### src/rtl/lc3b_types.sv
// Shared LC-3b memory-side types: word, cache line and the L2 arbiter state.
package lc3b_types;

  typedef logic [15:0]  lc3b_word;
  typedef logic [127:0] lc3b_cacheline;

  typedef enum logic [1:0] {
    IDLE   = 2'd0,
    I_BUSY = 2'd1,
    D_BUSY = 2'd2
  } lc3b_arb_state;

endpackage

### src/rtl/l2_arbiter_control.sv
// Moore FSM that grants the single L2 port to the I- or D-cache, alternating
// between them when both ask in the same IDLE cycle.
module l2_arbiter_control
  import lc3b_types::*;
(
  input  logic          clk,
  input  logic          reset,
  input  logic          i_req_i,
  input  logic          d_req_i,
  input  logic          mem_resp_i,
  output lc3b_arb_state state_o,
  output logic          grant_i_o,
  output logic          grant_d_o
);

  lc3b_arb_state state_q, state_d;
  logic          last_d_q, last_d_d;  // 1: the most recent grant went to D

  always_ff @(posedge clk) begin
    if (reset) begin
      state_q  <= IDLE;
      last_d_q <= 1'b1;
    end else begin
      state_q  <= state_d;
      last_d_q <= last_d_d;
    end
  end

  always_comb begin
    state_d   = state_q;
    last_d_d  = last_d_q;
    grant_i_o = 1'b0;
    grant_d_o = 1'b0;
    case (state_q)
      IDLE: begin
        if (i_req_i && (!d_req_i || last_d_q)) begin
          grant_i_o = 1'b1;
          state_d   = I_BUSY;
          last_d_d  = 1'b0;
        end else if (d_req_i) begin
          grant_d_o = 1'b1;
          state_d   = D_BUSY;
          last_d_d  = 1'b1;
        end
      end
      I_BUSY, D_BUSY: begin
        if (mem_resp_i) state_d = IDLE;
      end
      default: state_d = IDLE;
    endcase
  end

  assign state_o = state_q;

endmodule

### src/rtl/l2_arbiter.sv
// Shares one L2 port between the I-cache and D-cache; request payload is
// captured at grant so the L2 sees stable address/data for the whole access.
module l2_arbiter
  import lc3b_types::*;
(
  input  logic          clk,
  input  logic          reset,
  input  logic          i_mem_read,
  input  lc3b_word      i_mem_address,
  output logic          i_mem_resp,
  output lc3b_cacheline i_mem_rdata,
  input  logic          d_mem_read,
  input  logic          d_mem_write,
  input  lc3b_word      d_mem_address,
  input  lc3b_cacheline d_mem_wdata,
  output logic          d_mem_resp,
  output lc3b_cacheline d_mem_rdata,
  output logic          mem_read,
  output logic          mem_write,
  output lc3b_word      mem_address,
  output lc3b_cacheline mem_wdata,
  input  logic          mem_resp,
  input  lc3b_cacheline mem_rdata
);

  lc3b_arb_state state;
  logic          grant_i, grant_d;
  lc3b_word      addr_q, addr_d;
  lc3b_cacheline wdata_q, wdata_d;
  logic          wr_q, wr_d;

  l2_arbiter_control u_control (
    .clk        (clk),
    .reset      (reset),
    .i_req_i    (i_mem_read),
    .d_req_i    (d_mem_read | d_mem_write),
    .mem_resp_i (mem_resp),
    .state_o    (state),
    .grant_i_o  (grant_i),
    .grant_d_o  (grant_d)
  );

  // A D request with both read and write raised is treated as a write-back.
  always_comb begin
    addr_d  = addr_q;
    wdata_d = wdata_q;
    wr_d    = wr_q;
    if (grant_i) begin
      addr_d = i_mem_address;
      wr_d   = 1'b0;
    end else if (grant_d) begin
      addr_d  = d_mem_address;
      wdata_d = d_mem_wdata;
      wr_d    = d_mem_write;
    end
  end

  always_ff @(posedge clk) begin
    if (reset) begin
      addr_q  <= '0;
      wdata_q <= '0;
      wr_q    <= 1'b0;
    end else begin
      addr_q  <= addr_d;
      wdata_q <= wdata_d;
      wr_q    <= wr_d;
    end
  end

  assign mem_address = addr_q;
  assign mem_wdata   = wdata_q;

  // Gating with reset keeps the L2 and cache strobes quiet in the very cycle
  // reset is raised, before the state register has been cleared.
  assign mem_read   = !reset && ((state == I_BUSY) || ((state == D_BUSY) && !wr_q));
  assign mem_write  = !reset && (state == D_BUSY) && wr_q;
  assign i_mem_resp = !reset && (state == I_BUSY) && mem_resp;
  assign d_mem_resp = !reset && (state == D_BUSY) && mem_resp;

  assign i_mem_rdata = mem_rdata;
  assign d_mem_rdata = mem_rdata;

endmodule

### config.mk
export PLATFORM = ihp-sg13g2
export DESIGN_NAME = l2_arbiter
export DESIGN_NICKNAME = d
export VERILOG_FILES = /design/src/rtl/lc3b_types.sv /design/src/rtl/l2_arbiter_control.sv /design/src/rtl/l2_arbiter.sv
export SDC_FILE = /design/constraint.sdc
export NUM_CORES = 1
export LEC_CHECK = 0
export ABC_AREA = 1
export BUFFER_PORTS_ARGS = -buffer_cell sg13g2_buf_2
export CELL_PAD_IN_SITES_DETAIL_PLACEMENT = 1
export CELL_PAD_IN_SITES_GLOBAL_PLACEMENT = 2
export CORE_UTILIZATION = 23
export DETAILED_ROUTE_END_ITERATION = 10
export MAX_ROUTING_LAYER = Metal4
export PLACE_DENSITY = 0.84
export SLEW_MARGIN = 0
export SYNTH_ARGS = -nofsm -noshare
export SYNTH_HDL_FRONTEND = slang
export SYNTH_HIERARCHICAL = 1
export SYNTH_SLANG_ARGS = --single-unit
### constraint.sdc
create_clock -name clk -period 1.6 [get_ports clk]
set_clock_uncertainty 0.15 [all_clocks]
set_input_delay 0.08 -clock clk [delete_from_list [all_inputs] [get_ports clk]]
set_output_delay 0.08 -clock clk [all_outputs]
set_load 0.03 [all_outputs]
---- Word level (Yosys, flattened, before mapping) ----
Index checks and enable logic that the tools add are counted.
storage, ports and cells
  input bits .............................. 294
  logic and storage cells ................. 45
  output and inout port bits .............. 404
  register bits ........................... 148
cells by class
  bitwise gates (word level) .............. 2
  reduce and logical (&&, ||, !) cells .... 21
  equal/unequal tests ..................... 4
  mux-type cells .......................... 13
operators by type and width
  cell                                                                     count
  16-bit 2-to-1 mux                                                        2
  1-bit logical AND                                                        8
  1-bit 2-to-1 mux                                                         7
  2-bit 2-to-1 mux                                                         3
  2-bit AND reduction                                                      3
  2-bit one-hot mux with 2 select lines                                    1
  2-bit nonzero test                                                       2
  2-bit OR reduction                                                       2
  1-bit zero test                                                          3
  3-bit by 1-bit inequality test with 1-bit output, second input constant  1
  2-bit by 1-bit equality test with 1-bit output, second input constant    1
  2-bit equality test, second input constant                               1
  2-bit zero test                                                          1
  1-bit logical OR                                                         2
  2-bit inequality test, second input constant                             1
  1-bit NOT                                                                1
  1-bit bitwise OR                                                         1

---- Depth between registers and ports, before layout ----
Gate-level depths: netlist of run 1.
  depth after elaboration ................. 8
  depth in mapped cells ................... 13

---- Cells and area by module ----
Netlist of run 1, hierarchy kept.
by module, submodules not included
  module              cells each  seq. area each (µm²)  area each (µm²)  times used
  l2_arbiter          948         7,103.4               13,914.6         1
  l2_arbiter_control  29          147.0                 366.5            1

---- Worst setup path before layout of run 1 ----
Ideal clock, no wire load.
  path kind ............................... register to register
  start ................................... reg u_control.state_q[1], in the netlist u_control/state_o[1]
  end ..................................... reg wdata_q[24], in the netlist mem_wdata[24]
  arrival time ............................ 1.006 ns
  cell stages (with the launch flop) ...... 14
  path buffers ............................ 3
  required time ........................... 1.331 ns
  path slack .............................. 0.325 ns
  cells stage by stage .................... dfrbpq_1 > inv_4 > nand2_2 > nor2_2 > nand2_2 > inv_1 > buf_8 > inv_2 > nor2_2 > inv_2 > buf_8 > buf_8 > nor2_1 > nor2_1
RTL lines
  what                                  line                      text
  start, declared                       l2_arbiter_control.sv:16  lc3b_arb_state state_q, state_d;
  start signal, assigned                l2_arbiter_control.sv:24  state_q <= state_d;
  2-bit zero test                       l2_arbiter_control.sv:34  case (state_q)
  1-bit 2-to-1 mux                      l2_arbiter_control.sv:34
  named net grant_d                     l2_arbiter.sv:27          logic grant_i, grant_d;
  2-bit AND reduction (no source line)  n/a
  end signal, assigned                  l2_arbiter.sv:65          wdata_q <= wdata_d;
  end, declared                         l2_arbiter.sv:29          lc3b_cacheline wdata_q, wdata_d;
The timed path passes the listed nets, and every way through them passes these cells.
A chain may end at the register's enable or synchronous reset.

---- Final worst setup path of run 1 ----
  start ................................... in d_mem_write
  end ..................................... reg addr_q[12], in the netlist mem_address[12]
on the way
  word-level cells in the longest chain between the ends .. 7
ends and longest elaborated chain
  what                                                            line                      text
  start, declared                                                 l2_arbiter.sv:13          input logic d_mem_write,
  1-bit bitwise OR (*)                                            l2_arbiter.sv:36          .d_req_i (d_mem_read | d_mem_write),
  1-bit zero test (*)                                             l2_arbiter_control.sv:36  if (i_req_i && (!d_req_i || last_d_q)) begin
  1-bit logical OR (*)                                            l2_arbiter_control.sv:36
  1-bit logical AND (*)                                           l2_arbiter_control.sv:36
  1-bit 2-to-1 mux (*)                                            l2_arbiter_control.sv:36
  1-bit 2-to-1 mux (*)                                            l2_arbiter_control.sv:34
  named net grant_i                                               l2_arbiter.sv:27
  16-bit 2-to-1 mux / 2-bit nonzero test (equally long branches)  n/a
  end signal, assigned                                            l2_arbiter.sv:64          addr_q <= addr_d;
  end, declared                                                   l2_arbiter.sv:28          lc3b_word addr_q, addr_d;
Mark *: on every way through the listed nets, which the timed path passes. The rest lies on a longest branch.

==> flow_summary.yaml, run 1 <==
run_status:
  outcome: "complete, but fails checks"
  violations: "max-fanout violations"
timing:
  relSlewSlack_pct: 92.0
  min_period_ns: 1.50
  setup-violations-final: 0
  tns_ns: 0
  hold_violations: 0
  worst_pin_slew_ns: 0.201
  fmax_mhz: 665
  fin_crit_sh_pct: 93.9
  fin_ws_ns: 0.0969
  fanout_violations: 1
  slew_viol_final: 0
finish:
  final_layout_size_suffix_gt1_share_pct: 32.1
  seq_area_sq_um: 7250
  fin_nets: 1737
  area_growth_pct: 45.0
  antenna_cells: 0
  fill_cells: 4400
  multiInputGateArea_sq_um: 4180
worst_setup_path:
  crit_arrival_ns: 1.60
  cp-start-kind: "primary input"
  crit_path_max_fanout: 8
  cp-startpoint: "d_mem_write"
  timing.rr.start: "u_control/state_o[1]"
  cp.required_ns: 1.70
  cp-end-kind: "register"
  critical_path_class: "in2reg"
  cp_slowest_cell: "dlygate4sd3_1"
  max_stage_delay_ns: 0.36
  path_cells: "dlygate4sd3_1 > buf_2 > or2_1 > a21oi_1 > nand2_1 > inv_1 > buf_2 > buf_4 > buf_2 > nand2_1 > nand2_1 > nor2b_1 > nor2b_1"
route:
  drc: 0
  first_pass_iters: 5
  drt-wirelength-per-cell_microns: 32.9
  drt_iter0_markers: 530
  vias_per_cell: 5.26
  wl_mm: 47.8
  postRouteAntennaNets: 0
  dr_total_vias: 7637
yosys:
  ys.warnings.count: 4
  seq_area_frac_synth_pct: 50.8
  synthXorXnorAreaFrac_pct: 0
  synthMuxAreaShare_pct: 0
  syn_inst: 977
  synth_area_sq_um: 14300
  synth_most_common_cell: "buf_1"
  yosys.area.top_type_share_pct: 50.8
  synth_compound_area_share_pct: 8.42
  ys_ff_latch: 148
  yosysUniqueCellTypes: 21
  syn_avg_cell_area_sq_um: 14.6
  synthFlopType: "dfrbpq_1"
  synth.area.top_cells: "dfrbpq_1 51%, buf_1 13%, nor2_1 11%"
  yosys-top-cells-count: "260 x buf_1, 226 x nor2_1, 148 x dfrbpq_1"
  synth_comb_area_leader: "simple AND/OR/NAND/NOR gates"
  yosys.area_share.simple_pct: 20.9
  yosys.area.top_type: "dfrbpq_1"
global_route:
  grt_overflow_total: 0
  use_metal4_pct: 1.96
  grt_antenna_before_repair: 0
  grtUsagemetal3_pct: 10.7
  grt_pass1_vias: 8328
  grt_busiest_layer: "Metal2"
  grt_pass1_wl_mm: 67.8
  grt_usage_pct: 10.5
  grt_use_metal2_pct: 18.7
  grt_max_degree: 17
die:
  initial_core_util_pct: 23.4
  num_rows: 65
  dieArea_sq_um: 80800
  n_tap_cell: 0
  pin_count: 698
  die_h_microns: 284
  core_area_sq_um: 61100
  die_width_microns: 284
worst_hold_path:
  hp-start: "mem_rdata[32]"
  hold_path_class: "in2out"
job:
  maxCapViolations: 0
power_and_ir_drop:
  ir_worst_vdd_mv: 8.44
  leakage_uw: 2.55
  clock_power_share_pct: 34.2
  p_per_area_nw_per_um2: 616
  p_int_uw: 9710
  p_sw_share_pct: 23.8
  seq_power_share_pct: 46.4
  p_sw_uw: 3040
  power_frac_comb_pct: 19.4
cts:
  clock_path_buffers: 3
  clk_pin_slew_ns: 0.03
  clock_sinks: 148
  cts_tree: "done"
  cts-htree-levels: 5
  cts_root_buf: "buf_8"
  clk_latency_ns: 0.38
  cts_buffers: 49
placement:
  pre_cts_slack_ns: -0.275
  globalplace.congestion: 0.733
  place_hpwl_mm: 33.9
  io_buffer_count: 313
## final cells by class
cell class,instances,share of cell area [%]
flip-flops and latches,148,35.0
inverters,14,0.456
clock buffers,49,7.26
tie cells,148,5.19
multi-input cells,508,20.2
repair buffers,574,31.5
clock inverters,12,0.315
## critical path: cells and delay by family
| family | cells | cell delay, ns |
|---|---|---|
| buf+inv | 6 | 0.92 |
| simple gates | 6 | 0.50 |
| compound gates | 1 | 0.09 |
## sequential cells by signal, indices dropped and copies added (netlist names)
signal	cells
mem_address	16
mem_wdata	128
u_control/last_d_q	1
u_control/state_o	2
wr_q	1
## layer usage
metal,wire length [microns],share of wire (%)
Metal2,25700,54
Metal3,19300,40
Metal4,2790,5.8
Metal5,0,0
## cell usage in the layout, fill, tap and decap left out
master / netlist / routed
nand3_1: 9 / 9
or2_1: 1 / 1
nor2_1: 226 / 226
a21oi_1: 2 / 2
buf_1: 260 / 45
nor2_2: 45 / 45
dfrbpq_2: 0 / 1
inv_4: 2 / 2
buf_16: 0 / 17
buf_2: 12 / 347
inv_1: 8 / 20
o21ai_1: 129 / 129
buf_4: 4 / 5
tiehi: 2 / 148
nor2b_1: 27 / 27
nand3b_1: 2 / 2
buf_8: 29 / 42
nor4_1: 1 / 1
nand2_2: 2 / 2
dlygate4sd3_1: 0 / 167
a21oi_2: 1 / 1
dfrbpq_1: 148 / 147
nand2_1: 63 / 63
inv_2: 4 / 4
## cells by family (layout without fill, tap and decap cells)
family | count (synthesis) | count (layout)
AOI/OAI and AO/OA | 132 | 132
buffers and inverters | 319 | 649
DFF | 148 | 148
other | 2 | 148
and+or+nand+nor | 376 | 376
## stage by stage
step	instance area, sq um	cells	utilization, %	hold WS (ns)	total power (uW)
after floorplan	15300	1123	-	-0.0201	7710
after global placement	16300	1222	26.7	0.0102	8030
after detailed placement	16300	1225	26.7	0.0102	8080
after CTS	20600	1453	33.8	0.0102	12800
after global routing	20700	1453	33.9	0.0104	13300
final	20700	1453	33.9	0.0100	12700
## power groups by stage
stage               logic [uW]  registers, uW  clock network, uW
floorplan                 1360           6360                  0
global placement          2100           5930                  0
detailed placement        2130           5950                  0
CTS                       2410           5910               4450
global route              2670           5950               4650
finish                    2470           5910               4370
## timing repair
item | CTS | global route
hold buffers | 167 | 0
endpoints found under the setup margin | 102 | 123
endpoints found under the hold margin | 148 | 0
resized for setup | 7 | 22
setup buffers | 0 | 0
pin swaps | 0 | 2
## worst paths after layout
path | end | slack [ns] | cells past startpoint
setup reg to reg | mem_address[12] | 0.11 | 11
hold reg to reg | mem_wdata[72] | 0.18 | 2
hold / removal | d_mem_rdata[32] | 0.01 | 0
setup / recovery | mem_address[12] | 0.1 | 13
Power figures use the tool's default switching activity.
==> inputs of run 2 (changes only) <==
CORE_ASPECT_RATIO = 2   (was not set)
==> flow_summary.yaml, run 2 (synthesis results as in run 1) <==
run_status:
  outcome: "complete, but fails checks"
  violations: "max-fanout violations"
worst_setup_path:
  cp_slowest_cell: "dlygate4sd3_1"
  timing.rr.start: "u_control/state_o[0]"
  crit_buf_inv: 7
  critical_path_class: "in2reg"
  r2r_slack_ns: 0.16
  crit_arrival_ns: 1.57
  cp.required_ns: 1.60
  cp-start-kind: "primary input"
  r2r-end: "mem_address[2]"
  cp-end-kind: "register"
  max_stage_delay_ns: 0.38
  crit_path_max_fanout: 7
  r2r_cells: 13
  path_depth: 13
  cp_top_family: "buffers and inverters"
  path_cells: "dlygate4sd3_1 > buf_2 > or2_1 > a21oi_1 > nand2_1 > inv_1 > nor2_2 > buf_8 > inv_2 > buf_4 > buf_2 > nor2_2 > nor2_1"
power_and_ir_drop:
  seq_power_share_pct: 40.9
  p_per_area_nw_per_um2: 676
  p_sw_uw: 3270
  p_sw_share_pct: 22.7
  leakage_uw: 2.53
  power_frac_comb_pct: 17.0
  clock_power_share_pct: 42.1
  p_int_uw: 11200
  ir_worst_vdd_mv: 9.66
die:
  core_area_sq_um: 61100
  die_width_microns: 211
  dieArea_sq_um: 81800
  pin_count: 698
  n_tap_cell: 0
  die_h_microns: 387
  initial_core_util_pct: 23.4
  num_rows: 92
cts:
  cts_tree: "done"
  cts_buffers: 49
  clock_path_buffers: 3
  cts-htree-levels: 5
  clk_latency_ns: 0.31
  cts_root_buf: "buf_16"
  clock_sinks: 148
  clk_pin_slew_ns: 0.02
finish:
  instances_no_fill: 1448
  fin_nets: 1732
  layout.cells.most_common_list: "343 x buf_2, 226 x nor2_1, 167 x dlygate4sd3_1"
  final_layout_size_suffix_gt1_share_pct: 31.8
  area_growth_pct: 49.6
  final_common_cell: "buf_2"
  antenna_cells: 0
  largest_register_ffs: 128
global_route:
  grt_antenna_before_repair: 0
  grt_pass1_wl_mm: 81.3
  grt_max_degree: 17
  grt_overflow_total: 0
  grt_usage_pct: 13.5
  grt_pass1_vias: 8227
timing:
  min_period_ns: 1.57
  fanout_violations: 1
  setup-violations-final: 0
  hold_violations: 0
  fmax_mhz: 639
  worst_pin_slew_ns: 0.242
  rsz0062_at_grt: "no"
  fin_crit_sh_pct: 97.8
  relSlewSlack_pct: 90.4
  slew_viol_final: 0
  fin_ws_ns: 0.0348
placement:
  pre_cts_slack_ns: -0.0610
  io_buffer_count: 313
  globalplace.congestion: 0.731
  place_hpwl_mm: 44.8
  dpl.cell_count: 1219
route:
  drc: 0
  first_pass_iters: 4
  wl_mm: 60.8
  dr_total_vias: 7638
  postRouteAntennaNets: 0
  drt_iter0_markers: 447
  vias_per_cell: 5.27
  drt-wirelength-per-cell_microns: 42.0
worst_hold_path:
  hold_path_class: "in2out"
  whs_endpoint: "d_mem_rdata[17]"
  whs_path_depth: 0
  hp-start: "mem_rdata[17]"
job:
  maxCapViolations: 0
[run 2: power by group through the flow]
stage	clock network, uW	logic, uW	registers (uW)
after floorplan	0	1360	6360
after global placement	0	2080	5930
after detailed placement	0	2120	5940
after CTS	6160	2390	5910
after global routing	6370	2650	5950
final	6080	2460	5900
[run 2: what timing repair did]
| item | 4_1_cts | 5_1_grt |
|---|---|---|
| hold endpoints to repair | 148 | 1 |
| pin swaps | 0 | 1 |
| hold buffers | 166 | 1 |
| setup buffers | 0 | 1 |
| resized for setup | 6 | 24 |
| endpoints found under the setup margin | 26 | 122 |
[run 2: worst max-delay path by stage]
stage                         start       endpoint  slack, ns
4_1_cts        u_control/state_o[1]  mem_wdata[69]      0.009
3_3_place_gp            d_mem_write  mem_wdata[55]       0.01
5_1_grt        u_control/state_o[1]  mem_wdata[11]       0.01
6_report                 d_mem_read  mem_wdata[11]       0.03
3_5_place_dp            d_mem_write  mem_wdata[56]      -0.06
2_1_floorplan  u_control/state_o[1]  mem_wdata[24]       0.33
[run 2: per-stage QoR]
stage | total power (uW) | cell area [sq um] | hold slack [ns] | setup TNS, ns | util, %
2_1_floorplan | 7710 | 15300 | -0.0201 | 0 | -
3_3_place_gp | 8010 | 16200 | 0.0102 | 0 | 26.6
3_5_place_dp | 8050 | 16200 | 0.0102 | -0.357 | 26.6
4_1_cts | 14500 | 21200 | 0.0102 | 0 | 34.8
5_1_grt | 15000 | 21400 | 0.0104 | 0 | 35.0
6_report | 14400 | 21400 | 0.0100 | 0 | 35.0
[run 2: routing by layer]
layer | wire (microns) | track usage (%) | vias to the layer above
Metal1 | - | - | 3713
Metal2 | 25600 | 19.3 | 3406
Metal3 | 21900 | 12.1 | 519
Metal4 | 13300 | 9.58 | 0
Metal5 | 0 | - | -
[run 2: cell type report]
cell class,count,area [sq um]
fill,4357,39700
inverter,14,94.3
multi-input combinational,508,4180
sequential,148,7250
timing repair buffer,569,6470
tie,148,1070
clock inverter,12,65.3
clock buffer,49,2220
==> inputs of run 3 (changes only) <==
==> constraint.sdc (replaced) <==
create_clock -name clk -period 1.6 [get_ports clk]
set_clock_uncertainty 0.15 [all_clocks]
set_input_delay 0 -clock clk [delete_from_list [all_inputs] [get_ports clk]]
set_output_delay 0 -clock clk [all_outputs]
set_load 0.03 [all_outputs]
==> flow_summary.yaml, run 3 (synthesis results as in run 1) <==
timing:
  hold_violations: 0
  fin_crit_sh_pct: 96.7
  min_period_ns: 1.55
  tns_ns: 0
  fanout_violations: 1
  holdWs_ns: 0.0626
  slew_viol_final: 0
  worst_pin_slew_ns: 0.456
  setup-violations-final: 0
  relSlewSlack_pct: 81.8
  fmax_mhz: 646
die:
  n_tap_cell: 0
  core_area_sq_um: 61100
  die_width_microns: 211
  pin_count: 698
  initial_core_util_pct: 23.4
  dieArea_sq_um: 81800
  die_h_microns: 387
  num_rows: 92
global_route:
  grt_pass1_wl_mm: 86.0
  grt_usage_pct: 14.2
  grt_max_degree: 17
  grt_overflow_total: 0
  grt_antenna_before_repair: 17
  grt_pass1_vias: 8520
cts:
  clk_latency_ns: 0.30
  cts-htree-levels: 5
  clk_pin_slew_ns: 0.02
  cts_tree: "done"
  clock_sinks: 148
  cts_root_buf: "buf_16"
  cts_buffers: 49
  clock_path_buffers: 3
finish:
  final_common_cell: "buf_2"
  layout.cells.most_common_list: "342 x buf_2, 296 x dlygate4sd3_1, 226 x nor2_1"
  fin_nets: 1866
  instances_no_fill: 1600
  finish.utilization_pct: 38.5
  area_growth_pct: 64.7
  largest_register_ffs: 128
  final_layout_size_suffix_gt1_share_pct: 28.9
route:
  drt_iter0_markers: 779
  metal2Wirelength_mm: 34.8
  routed-wl-metal3_mm: 24.1
  maxUsedRoutingLayer: "Metal4"
  dr_wl_metal4_mm: 5.85
  vias_per_cell: 5.41
  postRouteAntennaNets: 0
  drc: 0
  first_pass_iters: 7
  drt-wirelength-per-cell_microns: 40.4
  wl_mm: 64.7
  dr_total_vias: 8650
power_and_ir_drop:
  leakage_uw: 2.42
  p_total_uw: 15000
  p_per_area_nw_per_um2: 639
  ir_worst_vdd_mv: 14.5
run_status:
  violations: "max-fanout violations"
  outcome: "complete, but fails checks"
worst_setup_path:
  cp.required_ns: 1.62
  r2r-end: "mem_address[8]"
  r2r_slack_ns: 0.11
  r2r_cells: 11
  crit_arrival_ns: 1.57
  critical_path_class: "in2reg"
  path_cells: "dlygate4sd3_1 > buf_2 > or2_1 > nor2_2 > nor2_2 > nand2_2 > inv_1 > buf_1 > nor2_2 > buf_1 > nand2_1 > nand2_1 > nor2b_1 > nor2b_1"
  cp-start-kind: "primary input"
  crit_path_max_fanout: 8
  timing.rr.start: "u_control/state_o[1]"
  cp_slowest_cell: "dlygate4sd3_1"
  cp_common_cell: "nor2_2"
  cp-end-kind: "register"
  max_stage_delay_ns: 0.37
job:
  maxCapViolations: 0
placement:
  globalplace.congestion: 0.738
  dpl.cell_count: 1221
  io_buffer_count: 313
  place_hpwl_mm: 45.8
worst_hold_path:
  whs_path_depth: 7
  hp-start: "d_mem_read"
  whs_endpoint: "u_control/last_d_q"
  hold_path_class: "in2reg"
-- run 3: stage by stage --
step | setup slack (ns) | area [sq um]
after floorplan | 0.325 | 15300
after global placement | -0.0934 | 16200
after detailed placement | -0.157 | 16200
after CTS | 0.0558 | 22800
after global routing | -0.00788 | 23500
final | 0.0531 | 23500
-- run 3: routing by layer --
metal	vias to the layer above	track usage (%)
Metal2	4139	23.9
Metal5	-	-
Metal1	4004	-
Metal4	0	6.10
Metal3	507	13.0
-- run 3: worst max-delay path: cells and delay by family --
kind,cells,cell delay [ns]
buf+inv,5,0.87
simple gates,9,0.71
-- run 3: what timing repair did --
item	CTS	global route
gates resized for setup	0	11
endpoints found under the hold margin	404	60
hold buffers	258	38
setup buffers	4	0
endpoints found under the setup margin	125	38
pin swaps	1	1
-- run 3: power breakdown --
group / switching (uW) / internal [uW] / total [uW]
combinational: 1910 / 1150 / 3060
sequential: 194 / 5710 / 5900
clock: 1620 / 4450 / 6070
total: 3720 / 11300 / 15000
-- run 3: worst max-delay path by stage --
stage	cells after the start	end	slack [ns]	from
3_5_place_dp	10	mem_wdata[31]	-0.16	u_control/state_o[1]
2_1_floorplan	13	mem_wdata[24]	0.33	u_control/state_o[1]
3_3_place_gp	12	mem_wdata[37]	-0.09	u_control/state_o[0]
6_report	14	mem_address[8]	0.05	d_mem_write
4_1_cts	7	mem_read	0.06	reset
5_1_grt	12	mem_address[8]	-0.008	u_control/state_o[0]
-- run 3: final cells by class --
cell class | instances | area (sq um)
fillers | 4279 | 37600
flip-flops and latches | 148 | 7250
inverters | 14 | 94.3
multi-input cells | 508 | 4180
diodes | 18 | 98.0
clock inverters | 12 | 65.3
repair buffers | 703 | 8530
clock buffers | 49 | 2220
tie cells | 148 | 1070
